## src/rtl/deser_pkg.sv

```systemverilog
// Shared types and constants for the deser_rx serial receiver.
// DESER_PARITY_EN adds one even-parity bit after each word's data bits.
package deser_pkg;

    typedef enum logic [1:0] {
        IDLE,
        SHIFT,
        PAR
    } state_t;

    localparam string DIR_LEFT  = "left";
    localparam string DIR_RIGHT = "right";

`ifdef DESER_PARITY_EN
    localparam int unsigned PAR_BITS = 1;
`else
    localparam int unsigned PAR_BITS = 0;
`endif

endpackage

```

## src/rtl/deser_shift_stage.sv

```systemverilog
// Shift register, bit counter and parity accumulator for deser_rx.
// DESER_PARITY_EN: a frame ends with one parity bit that is compared, not shifted.
module deser_shift_stage
    import deser_pkg::*;
#(
    parameter int unsigned num_bits = 8,
    parameter string       dir      = DIR_LEFT
) (
    input  logic                clk,
    input  logic                reset,
    input  logic                sdi,
    input  logic                sen,
    output logic [num_bits-1:0] o_word,
    output logic                o_last_data,
    output logic                o_done,
    output logic                o_perr
);

    localparam int unsigned    CW        = $clog2(num_bits + 1);
    localparam logic [CW-1:0]  LAST_DATA = CW'(num_bits - 1);
    localparam logic [CW-1:0]  LAST_BIT  = CW'(num_bits - 1 + PAR_BITS);
    localparam bit             LEFT      = (dir != DIR_RIGHT);

    logic [num_bits-1:0] r_sreg;
    logic [CW-1:0]       r_cnt;
    logic [num_bits-1:0] w_shifted;
    logic                w_data_bit;

    generate
        if (LEFT) begin : g_left
            assign w_shifted = {r_sreg[num_bits-2:0], sdi};
        end else begin : g_right
            assign w_shifted = {sdi, r_sreg[num_bits-1:1]};
        end
    endgenerate

    assign w_data_bit  = (r_cnt <= LAST_DATA);
    assign o_last_data = sen && (r_cnt == LAST_DATA);
    assign o_done      = sen && (r_cnt == LAST_BIT);

    always_ff @(posedge clk or negedge reset) begin
        if (!reset) begin
            r_sreg <= '0;
            r_cnt  <= '0;
        end else if (sen) begin
            r_cnt <= o_done ? '0 : r_cnt + CW'(1);
            if (w_data_bit)
                r_sreg <= w_shifted;
        end else begin
            r_cnt <= '0;
        end
    end

`ifdef DESER_PARITY_EN
    logic r_par;

    always_ff @(posedge clk or negedge reset) begin
        if (!reset)
            r_par <= 1'b0;
        else if (sen && w_data_bit)
            r_par <= (r_cnt == '0) ? sdi : (r_par ^ sdi);
    end

    // The completing edge carries the parity bit, so the word is the register as it stands.
    assign o_word = r_sreg;
    assign o_perr = r_par ^ sdi;
`else
    assign o_word = w_shifted;
    assign o_perr = 1'b0;
`endif

endmodule

```

## src/rtl/deser_rx.sv

```systemverilog
// Serial-in/parallel-out receiver with a valid/ready output buffer and overrun/abort flags.
// DESER_PARITY_EN enables the PAR state and the perr qualifier on par_out.
module deser_rx
    import deser_pkg::*;
#(
    parameter int unsigned num_bits = 8,
    parameter string       dir      = DIR_LEFT
) (
    input  logic                clk,
    input  logic                reset,
    input  logic                sdi,
    input  logic                sen,
    input  logic                ready,
    input  logic                clr,
    output logic [num_bits-1:0] par_out,
    output logic                valid,
    output logic                ovf,
    output logic                abort,
    output logic                perr
);

    state_t              r_state, w_next;
    logic [num_bits-1:0] r_par_out;
    logic                r_valid, r_ovf, r_abort, r_perr;
    logic [num_bits-1:0] w_word;
    logic                w_last_data, w_done, w_perr, w_abort, w_load;

    deser_shift_stage #(
        .num_bits (num_bits),
        .dir      (dir)
    ) u_shift (
        .clk         (clk),
        .reset       (reset),
        .sdi         (sdi),
        .sen         (sen),
        .o_word      (w_word),
        .o_last_data (w_last_data),
        .o_done      (w_done),
        .o_perr      (w_perr)
    );

    always_ff @(posedge clk or negedge reset) begin
        if (!reset)
            r_state <= IDLE;
        else
            r_state <= w_next;
    end

    always_comb begin
        w_next = r_state;
        case (r_state)
            IDLE:    if (sen) w_next = SHIFT;
            SHIFT: begin
                if (!sen)
                    w_next = IDLE;
                else if (w_last_data)
                    w_next = (PAR_BITS != 0) ? PAR : IDLE;
            end
            PAR:     w_next = IDLE;
            default: w_next = IDLE;
        endcase
    end

    always_comb begin
        w_abort = (r_state != IDLE) && !sen;
    end

    // A completing word may replace the buffered one only if that one is leaving on this edge.
    assign w_load = !r_valid || ready;

    always_ff @(posedge clk or negedge reset) begin
        if (!reset) begin
            r_par_out <= '0;
            r_valid   <= 1'b0;
            r_perr    <= 1'b0;
            r_ovf     <= 1'b0;
            r_abort   <= 1'b0;
        end else begin
            r_abort <= w_abort;
            if (w_done && w_load) begin
                r_par_out <= w_word;
                r_valid   <= 1'b1;
                r_perr    <= w_perr;
            end else if (r_valid && ready) begin
                r_valid <= 1'b0;
                r_perr  <= 1'b0;
            end
            if (w_done && !w_load)
                r_ovf <= 1'b1;
            else if (clr)
                r_ovf <= 1'b0;
        end
    end

    assign par_out = r_par_out;
    assign valid   = r_valid;
    assign ovf     = r_ovf;
    assign abort   = r_abort;
    assign perr    = r_perr;

endmodule

```

## config.mk

```make
export PLATFORM = ihp-sg13g2
export DESIGN_NAME = deser_rx
export DESIGN_NICKNAME = d
export VERILOG_FILES = /design/src/rtl/deser_pkg.sv /design/src/rtl/deser_shift_stage.sv /design/src/rtl/deser_rx.sv
export SDC_FILE = /design/constraint.sdc
export NUM_CORES = 1
export LEC_CHECK = 0
export BUFFER_PORTS_ARGS = -buffer_cell sg13g2_buf_4
export CORE_AREA = 30 30 93 96
export DETAILED_ROUTE_END_ITERATION = 12
export DIE_AREA = 0 0 123 126
export MAX_ROUTING_LAYER = Metal4
export PLACE_DENSITY_LB_ADDON = 0.3
export SLEW_MARGIN = 20
export SYNTH_ARGS = -nofsm -noshare
export SYNTH_HDL_FRONTEND = slang
export SYNTH_HIERARCHICAL = 1
export SYNTH_SLANG_ARGS = --single-unit
```

## constraint.sdc

```tcl
create_clock -name clk -period 1.3 [get_ports clk]
set_clock_uncertainty 0.2 [all_clocks]
set_input_delay 0.13 -clock clk [delete_from_list [all_inputs] [get_ports clk]]
set_output_delay 0.13 -clock clk [all_outputs]
set_load 0.05 [all_outputs]
```

# Word-level counts from Yosys, hierarchy flattened
# Cells that the tools add are included.
[totals]
ff_bits = 25
word_cells = 40
[op_classes]
addsub = 1
n_lt_le_gt_ge = 1
eq_ne = 4
mux = 11
reduce_logical = 15
[op_table]
columns = ["cell", "n"]
rows = [
  ["$mux W4", 2],
  ["$mux W2", 3],
  ["$reduce_bool A2 Y1", 3],
  ["$logic_and A1 B1 Y1", 5],
  ["$mux W1", 5],
  ["$add A4 B1 Y4 const B", 1],
  ["$eq A4 B3 Y1 const B", 1],
  ["$le A4 B3 Y1 const B", 1],
  ["$pmux W2 S2", 1],
  ["$reduce_and A2 Y1", 2],
  ["$logic_not A1 Y1", 3],
  ["$ne A3 B2 Y1 const B", 1],
  ["$eq A2 B1 Y1 const B", 1],
  ["$logic_not A2 Y1", 1],
  ["$ne A2 B2 Y1 const B", 1],
  ["$logic_or A1 B1 Y1", 1],
]

# Logic depth before layout (Yosys ltp)
# Gate-level depths: netlist of run 1.
[depth]
word_depth = 5
mapped_depth = 6
mapped_depth_nobuf = 5

# By module
# Netlist of run 1, hierarchy kept.
[by_module_without_submodules]
columns = ["module", "instances", "cells_per_inst", "area_per_inst_um2"]
rows = [
  ["deser_rx", 1, 35, 901.7],
  ["deser_shift_stage", 1, 34, 838.3],
]

# Worst setup path after synthesis of run 1
# Ideal clock, no wire load.
[synth_path]
path_type = "register to register"
start = "reg u_shift.r_cnt[3]"
end = "reg r_par_out[0], in the netlist par_out[0]"
setup_time_ns = 0.121
t_arrival_ns = 0.783
t_required_ns = 0.979
path_slack_ns = 0.196
stages_incl_launch_ff = 6
n_path_buf = 1
path_cell_list = "dfrbpq_1 -> nor2b_2 -> buf_8 -> and3_1 -> nand2_2 -> mux2_1"
[synth_via]
elab_chain_len = 3
[synth_lines]
columns = ["item", "line", "text"]
rows = [
  ["start, declared", "deser_shift_stage.sv:25", "logic [CW-1:0] r_cnt;"],
  ["start signal, assigned", "deser_shift_stage.sv:46", "r_cnt <= o_done ? '0 : r_cnt + CW'(1);"],
  ["$eq A4 B3 Y1", "deser_shift_stage.sv:39", "assign o_done = sen && (r_cnt == LAST_BIT);"],
  ["$logic_and A1 B1 Y1", "deser_shift_stage.sv:39", ""],
  ["via w_done", "deser_rx.sv:26", "logic w_last_data, w_done, w_perr, w_abort, w_load;"],
  ["$logic_and A1 B1 Y1", "deser_rx.sv:80", "if (w_done && w_load) begin"],
  ["end signal, assigned", "deser_rx.sv:81", "r_par_out <= w_word;"],
  ["end, declared", "deser_rx.sv:23", "logic [num_bits-1:0] r_par_out;"],
]
# The timed path passes the listed nets, and every way through them passes these cells.
# A chain may end at the register's enable or synchronous reset.

# Worst setup path in the final report of run 1
[layout_path]
start = "in sen"
end = "reg r_perr, in the netlist perr"
[layout_via]
elab_chain_len = 3
elab_cells_between_ends = 4
cone_classes = "mux: 1; reduce/logical: 3"
[layout_lines]
columns = ["item", "line", "text"]
rows = [
  ["start, declared", "deser_rx.sv:12", "input logic sen,"],
  ["$logic_and A1 B1 Y1 *", "deser_shift_stage.sv:39", ""],
  ["via w_done", "deser_rx.sv:26", ""],
  ["$logic_and A1 B1 Y1 *", "deser_rx.sv:80", ""],
  ["$mux W1 / $reduce_bool A2 Y1 (equally long branches)", "n/a", ""],
  ["end signal, assigned", "deser_rx.sv:83", "r_perr <= w_perr;"],
  ["end, declared", "deser_rx.sv:24", "logic r_valid, r_ovf, r_abort, r_perr;"],
]
# Mark *: on every way through the listed nets, which the timed path passes. The rest lies on a longest branch.

==> impl_results.md, run 1 <==
- Final Power: 1.512 mW
- Routability cong.: a little under 0.6
- Worst Setup Slack, final: between 0.03 and 0.04 ns
- Fin crit share: 0.9721
- Required @ worst endpoint: 1.19 ns
- Max Clock Freq: between 700 and 800 MHz
- Netlist cell types: 19
- Cell Area, Placed: 0.001992 sq mm
- Total die area: 0.01550 sq mm
- Syn_area_per_cell: around 25 sq um
- #FFs+latches synth: 24
- Hold Worst Slack: slightly above 0.07 ns
- IO buf count: 17
- Global-route wire length before repair: 4.125 mm
- Finished Layout Cells: 100
- Vias per cell: approximately 5.5
- Hold path cells: 1
- Initial Util: 0.4339
- Peak supply drop: 0.003442 V
- DR iter-0 viols: 24
- Hold WC Path Type: register to register
- Ant. Diodes: 0
- # resized after CTS: 0
- Startpoint types: input port
- Critical Path AT: ~1.2 ns
- Max-cap violation count: 0
- DRC: 0
- Cell area after layout: approximately 0.0022 sq mm
- CTS Buffer Depth: 2
- Pin count of the biggest net entering global routing: 9
- Core ar.: ~0.0040 sq mm
- Setup CP Type: input port to register
- Max-fanout violation count: 0
- Die Y: 126 um
- Cell area after synthesis: about 0.0017 sq mm
- Crit path max fanout: 4
- Slowest CP cell: dlygate4sd3_1
- Tap cells: 0
- HPWL after DPL: between 2 and 2.5 mm
- Total wire length: ~2.6 mm
- Setup WS pre-CTS: roughly 0.16 ns
- Largest stage delay, worst path: around 0.35 ns
- Fin. Hold Viols: 0
- Power Dens Cells: 703.3 mW/mm^2
- Grt ovf: 0
- Io pins: 18
- Gr usage total: 0.03565
- Post-Syn Nets: 75
- Die Width: ~120 um
- Critical path's top delay family: buffers and inverters
- Std cell rows: 17
- Flop2flop setup slack: around 0.16 ns
- Antenna violations before repair: 0
- Vias in the first global route: ~620
- CTS tree: done
- Fin. max-slew vios: 0
- Leak Pwr: around 130 nW
- Critical Path Most Common Cell: o21ai_1
- Setup violators final: 0
- Layout cell share with drive strength beyond 1: 0.2700
- Cells on worst reg2reg path: 6
- Clk sinks: 24
- Number of fill cells in the layout: around 210
- Post-Syn Instances: 69
- Buf+Inv Stages, Crit Path: 3
- Critical path cell sequence: dlygate4sd3_1 -> buf_4 -> nor2b_2 -> and3_1 -> buf_1 -> nor2_1 -> o21ai_1 -> o21ai_1
- Layout overhead on the synthesized area: 23.57%
- CTS clk-pin slew, worst paths: roughly 0.060 ns
- Routed via count: roughly 550
- Fin util: 0.5362
- Total CTS buffers: 5
- CP Capture Type: register
- Dpl cells: between 80 and 90
- Clk Latency, worst-skew pair: 0.20 ns
- RSZ-0062 raised after global routing: false
- Wire per inst: 26.15 um
- H-tree depth: 2
- Multi-input logic area: just under 500 sq um
- Sequential standard cell area: ~0.0012 sq mm
- DRT Pass-1 Iters: 4
- Instance count on the critical path: 8
- Nets: between 100 and 150
- Slew headroom: 0.9061
- Min Clock Period, post-route: roughly 1.3 ns
- Total negative setup slack: 0 ns
- Outcome: complete, no violations
- Clk root buf: buf_2
- ANT nets after route: 0
- Worst slew pin tran: 0.2356 ns
- Register area share after synthesis: 0.6757
- Syn. warnings: 4
placed cells by master, fill, tap and decap left out, drive strengths merged:
cell type	netlist	layout
nand2	2	2
a22oi	1	1
and2	3	3
dlygate4sd3	0	6
mux2	16	16
o21ai	2	2
nor2b	5	5
buf	4	29
tielo	1	1
and3	1	1
nand2b	2	2
xor2	1	1
nor2	1	1
dfrbpq	24	24
a21oi	2	2
inv	4	4
layout make-up:
cell class                 instances  share of cell area
clock buffer                       5             0.02110
sequential                        24              0.5468
tie                                1            0.003376
multi-input combinational         36              0.2278
inverter                           4             0.01013
timing repair buffer              30              0.1907
Yosys cell counts:
cell | number | area [sq um]
and3_1 | 1 | 12.70
nand2_2 | 1 | 10.89
nand2_1 | 1 | 7.258
nand2b_2 | 1 | 14.52
xor2_1 | 1 | 14.52
o21ai_1 | 2 | 18.14
nand2b_1 | 1 | 9.072
a21oi_1 | 2 | 18.14
inv_1 | 4 | 21.77
nor2_1 | 1 | 7.258
mux2_1 | 16 | 290.3
tielo | 1 | 7.258
buf_1 | 3 | 21.77
nor2b_2 | 1 | 12.70
and2_1 | 3 | 27.22
a22oi_1 | 1 | 10.85
dfrbpq_1 | 24 | 1176
nor2b_1 | 4 | 36.29
buf_8 | 1 | 23.59
flip-flops by register name (all words and copies together), names as in the netlist:
name,cells
abort,1
par_out,8
u_shift/r_sreg,7
ovf,1
u_shift/r_cnt,4
valid,1
perr,1
r_state,1
worst register-to-register path, stage by stage, from the launching register on:
cell and delay (ns):
dfrbpq_1 0.21, and2_1 0.13, and3_1 0.16, buf_1 0.12, nor2_1 0.06, o21ai_1 0.10
o21ai_1 0.06
power breakdown:
| group | total, mW | internal (mW) | switching [mW] |
|---|---|---|---|
| sequential | 1.13 | 1.10 | 0.0327 |
| combinational | 0.165 | 0.0874 | 0.0771 |
| clock | 0.218 | 0.0769 | 0.141 |
| total | 1.51 | 1.26 | 0.251 |
timing repair:
| item | in CTS | in global routing |
|---|---|---|
| hold buffers | 6 | 0 |
| hold endpoints to repair | 12 | 0 |
| setup buffers | 0 | 1 |
| endpoints found under the setup margin | 0 | 3 |
cell families after synthesis:
| logic type | synth area share |
|---|---|
| XOR/XNOR | 0.008342 |
| buffers and inverters | 0.03858 |
| AND/OR/NAND/NOR | 0.07925 |
| AO/OA/AOI/OAI | 0.02709 |
| other | 0.004171 |
| multiplexers | 0.1668 |
| flip-flops | 0.6757 |
per-layer routing:
layer	track usage	up-vias	part of all wire	routed length (um)
Metal3	0.03940	0	0.40	1056
Metal2	0.06633	240	0.60	1558
Metal5	-	-	0	0
Metal1	-	308	-	-
Metal4	0	0	0	0
path summary, 6_finish.rpt:
kind | start | endpoint
min reg2reg | r_state[0] | r_state[0]
max | sen | perr
min | r_state[0] | r_state[0]
min in group asynchronous | reset | u_shift/r_cnt[1]
max in group asynchronous | reset | u_shift/r_cnt[3]
max reg2reg | u_shift/r_cnt[0] | perr
Power figures use the tool's default switching activity.
==> inputs of run 2 (changes only) <==
Settings changed: CELL_PAD_IN_SITES_DETAIL_PLACEMENT set to 1, CELL_PAD_IN_SITES_GLOBAL_PLACEMENT set to 1, CORE_AREA 30 30 93 96 to not set, CORE_MARGIN set to 30, CORE_UTILIZATION set to 45, DIE_AREA 0 0 123 126 to not set, SLEW_MARGIN 20 to not set.
==> run 2 against run 1 <==
Via count is 0.18% higher. Worst hold slack better by 0.0096 ns. Largest power group unchanged. Critical path type is now register to register. Core utilization is 3.2 points higher. Count of clock-buffer cells in the layout stayed put. Die area is 3.7% lower. Cell count is 2.0% lower. Combinational power hardly changed. Global-route usage is 0.54 points higher. Register-to-register slack worse by 0.06 ns. Wire length is 10% higher. Sequential share of layout area is 0.56 points higher.
==> impl_results.md, run 2 (synthesis results as in run 1) <==
- Clk root buf: buf_2
- DRT Pass-1 Iters: 4
- Leak Pwr: 109.1 nW
- Clk Latency, worst-skew pair: about 0.20 ns
- Max-cap violation count: 0
- Initial Util: 0.4646
- CTS Buffer Depth: 2
- RSZ-0062 raised after global routing: false
- Antenna violations before repair: 0
- HPWL after DPL: about 2.3 mm
- Max reg flops: 8
- Total negative setup slack: 0 ns
- Outcome: complete, no violations
- Most frequent cells in the layout: 24 x dfrbpq_1, 18 x buf_4, 16 x mux2_1, 6 x dlygate4sd3_1, 5 x buf_2
- Routed via count: around 550
- Number of fill cells in the layout: 220
- Crit path max fanout: 7
- CTS tree: done
- IO buf count: 17
- ANT nets after route: 0
- Fin. Hold Viols: 0
- Fin. max-slew vios: 0
- Critical Path AT: 1.08 ns
- Std cell rows: 16
- Total die area: approximately 0.015 sq mm
- Fin crit share: 0.9252
- DR iter-0 viols: 36
- Commonest non-fill, non-tap cell in the layout: dfrbpq_1
- Instance count on the critical path: 5
- Power Dens Cells: just over 700 mW/mm^2
- Required @ worst endpoint: roughly 1.2 ns
- Die Width: 122.2 um
- Layout overhead on the synthesized area: 22.31%
- Largest stage delay, worst path: 0.21 ns
- Min Clock Period, post-route: roughly 1.2 ns
- Core ar.: roughly 0.0037 sq mm
- Routability cong.: roughly 0.58
- Ant. Diodes: 0
- Critical path cell sequence: and2_1 -> and3_1 -> nand2_2 -> buf_4 -> mux2_1
- CP Capture Type: register
- Clk sinks: 24
- Setup CP Type: register to register
- Peak supply drop: 0.003049 V
- Io pins: 18
- Max-fanout violation count: 0
- Worst slew pin tran: between 0.2 and 0.25 ns
- Hold path cells: 1
- Max Clock Freq: 831.4 MHz
- CTS clk-pin slew, worst paths: 0.06 ns
- Vias per cell: 5.602
- Layout cell share with drive strength beyond 1: 0.2653
- H-tree depth: 2
- Total wire length: roughly 2.9 mm
- Hold WC Path Type: register to register
- Finished Layout Cells: between 90 and 100
- Gr usage total: 0.04107
- Buf+Inv Stages, Crit Path: 1
- Critical path's top delay family: simple AND/OR/NAND/NOR gates
- Die Y: 122.2 um
- Global-route wire length before repair: around 4.5 mm
- Grt ovf: 0
- Cells on worst reg2reg path: 5
- Startpoint types: register
- Tap cells: 0
- Hold Worst Slack: roughly 0.08 ns
- Slowest CP cell: dfrbpq_1
- Setup violators final: 0
- Total CTS buffers: 5
- Vias in the first global route: 652
- Nets: around 110
- Slew headroom: 0.9064
- Wire per inst: around 29 um
- Dpl cells: between 80 and 90
- Pin count of the biggest net entering global routing: 9
- DRC: 0
-- run 2: cell types whose count changed in the layout (fill, tap and decap cells not counted) --
cell | before | now
buf_1 | 5 | 4
buf_4 | 19 | 18
-- run 2: area by class of cell --
| cell class | instances | area, sq um | share of cell area |
|---|---|---|---|
| Tie cell | 1 | 7.258 | 0.003410 |
| Multi-Input combinational cell | 36 | 489.9 | 0.2302 |
| Inverter | 4 | 21.77 | 0.01023 |
| Clock buffer | 5 | 45.36 | 0.02131 |
| Sequential cell | 24 | 1176 | 0.5524 |
| Timing Repair Buffer | 28 | 388.3 | 0.1824 |
-- run 2: path summary, 6_finish.rpt --
check	from	to	slack [ns]
max in group asynchronous	reset	u_shift/r_cnt[0]	0.31
max reg2reg	u_shift/r_cnt[0]	par_out[6]	0.1
min in group asynchronous	reset	par_out[4]	0.30
min reg2reg	u_shift/r_cnt[0]	u_shift/r_cnt[0]	0.08
min	u_shift/r_cnt[0]	u_shift/r_cnt[0]	0.08
max	u_shift/r_cnt[0]	par_out[6]	0.1
-- run 2: what timing repair did --
action | 4_1_cts | 5_1_grt
hold endpoints to repair | 13 | 0
hold buffers | 6 | 0
setup buffers | 0 | 0
resized for setup | 0 | 0
-- run 2: metrics by stage --
| stage | utilization | worst slack, ns | cell area, sq um | total power, mW |
|---|---|---|---|---|
| final | 0.5683 | 0.09724 | 2128 | 1.523 |
| after global routing | 0.5683 | 0.03836 | 2128 | 1.571 |
| after CTS | 0.5683 | 0.08063 | 2128 | 1.536 |
| after detailed placement | 0.5300 | 0.1005 | 1985 | 1.313 |
| after global placement | 0.5300 | 0.1255 | 1985 | 1.303 |
| after floorplan | - | 0.1957 | 1740 | 1.240 |
-- run 2: where the power goes --
part	switching, mW	internal, mW
combinational	0.0797	0.0873
clock	0.144	0.0770
sequential	0.0374	1.10
total	0.262	1.26
-- run 2: routing by layer --
metal	GRT usage	vias to the layer above	wire length [um]
Metal4	0	0	0
Metal2	0.07829	244	1777
Metal3	0.04402	0	1105
Metal5	-	-	0
Metal1	-	305	-
==> inputs of run 3 (changes only) <==
Settings changed: GPL_TIMING_DRIVEN set to 0.
==> run 3 against run 2 <==
Clock power hardly changed. First-iteration DRC count is 22% lower. Critical path depth stayed put. Count of clock-buffer cells in the layout stayed put. Total power hardly changed. Wire length is 0.17% higher. Flip-flop and latch count stayed put. Critical endpoint is now u_shift/r_cnt[2].
==> impl_results.md, run 3 (synthesis results as in run 1) <==
- Outcome: complete, no violations
- Grt Metal4 use: 0
- Commonest non-fill, non-tap cell in the layout: dfrbpq_1
- Peak supply drop: 0.002426 V
- Hold Worst Slack: 0.06061 ns
- CTS tree: done
- Vias in the first global route: roughly 650
- DRC: 0
- Clk sinks: 24
- Total CTS buffers: 5
- H-tree depth: 2
- Total die area: between 0.01 and 0.015 sq mm
- Hold WC Path Type: input port to asynchronous set/reset pin
- Clk Latency, worst-skew pair: around 0.19 ns
- Layout overhead on the synthesized area: 24.92%
- Initial Util: 0.4646
- Multi-input logic area: a little under 500 sq um
- Dpl cells: 91
- ANT nets after route: 0
- Number of fill cells in the layout: ~220
- Cells on worst reg2reg path: 3
- Pin count of the biggest net entering global routing: 9
- HPWL after DPL: around 2.2 mm
- DRT Pass-1 Iters: 3
- Max Clock Freq: between 700 and 800 MHz
- Max reg flops: 8
- Fin util: 0.5804
- Worst slew pin tran: about 0.23 ns
- Final Power: ~1.5 mW
- Vias per cell: 5.784
- Core ar.: 0.003745 sq mm
- Fin crit share: 0.9639
- Die Y: 122.2 um
- Total wire length: slightly below 3 mm
- Wire per inst: ~28 um
- Critical Path AT: about 1.1 ns
- IO buf count: 17
- Antenna violations before repair: 0
- Critical Path Start: sen
- Cell Area, Placed: 0.002023 sq mm
- Global-route wire length before repair: 4.384 mm
- Io pins: 18
- RSZ-0062 raised after global routing: false
- DR iter-0 viols: 28
- Fin. Hold Viols: 0
- Power Dens Cells: approximately 700 mW/mm^2
- Setup Buffers After CTS: 0
- Max-fanout violation count: 0
- CTS clk-pin slew, worst paths: ~0.07 ns
- GR peak layer: Metal2
- Most frequent cells in the layout: 24 x dfrbpq_1, 18 x buf_4, 16 x mux2_1, 7 x buf_1, 6 x dlygate4sd3_1
- CP Capture Type: register
- Startpoint types: input port
- Tap cells: 0
- Setup violators final: 0
- Layout cell share with drive strength beyond 1: 0.2745
- Required @ worst endpoint: about 1.2 ns
- Clk root buf: buf_2
- Grt ovf: 0
- Routability cong.: ~0.58
- Min Clock Period, post-route: between 1 and 1.5 ns
- CTS Buffer Depth: 2
- Slew headroom: 0.9096
- Setup WS pre-CTS: -0.1288 ns
- Worst reg2reg path startpoint: u_shift/r_cnt[0]
- Std cell rows: 16
- Crit path max fanout: 4
- Sequential standard cell area: around 0.0012 sq mm
- Ant. Diodes: 0
- Fin. max-slew vios: 0
- Finished Layout Cells: ~100
- Nets: 110
- Die Width: 122.2 um
- Max-cap violation count: 0
- Metal2 Use GR: 0.07410
- Setup CP Type: input port to register
- Total negative setup slack: 0 ns
- GR Metal3 Demand/Resource: 0.04327
- Gr usage total: 0.03950
- Routed via count: between 500 and 600
- Leak Pwr: 107.4 nW
- Worst Setup Slack, final: about 0.047 ns
- Cell area after layout: between 0.002 and 0.0025 sq mm
## run 3: cell types whose count changed in the layout (fill, tap and decap cells not counted)
cell / previous run / this run
buf_1: 4 / 7
buf_8: 0 / 1
and3_2: 0 / 1
and3_1: 1 / 0
## run 3: cell type report
type                       count  area share
multi-input combinational     36      0.2254
inverter                       4     0.01002
buffer                         4     0.02087
clock buffer                   5     0.02087
sequential                    24      0.5409
timing repair buffer          28      0.1786
tie                            1    0.003339
## run 3: routing by layer
metal | vias to the layer above | wire, um | part of all wire
Metal2 | 276 | 1767 | 0.61
Metal3 | 2 | 1116 | 0.39
Metal1 | 312 | - | -
Metal4 | 0 | 2 | 0.00069
Metal5 | - | 0 | 0
## run 3: what timing repair did
action / 4_1_cts / 5_1_grt
endpoints found under the hold margin: 9 / 1
hold buffers: 4 / 2
gates cloned: 0 / 0
setup endpoints to repair: 7 / 7
resized for setup: 1 / 2
## run 3: worst paths after layout
| path | endpoint | slack (ns) |
|---|---|---|
| hold reg to reg | u_shift/r_cnt[0] | 0.09 |
| setup reg to reg | u_shift/r_cnt[2] | 0.09 |
| hold / removal | u_shift/r_sreg[0] | 0.06 |
| min in group clk | u_shift/r_cnt[0] | 0.09 |
| setup / recovery | u_shift/r_cnt[2] | 0.05 |
| max in group asynchronous | par_out[2] | 0.54 |
## run 3: critical path, stage by stage
cell and delay, ns:
buf_4 0.06, dlygate4sd3_1 0.38, and2_1 0.08, mux2_1 0.11, dlygate4sd3_1 0.38
## run 3: power breakdown
group	total, mW	internal (mW)	switching [mW]
sequential	1.13	1.10	0.0350
clock	0.221	0.0771	0.143
combinational	0.171	0.0913	0.0797
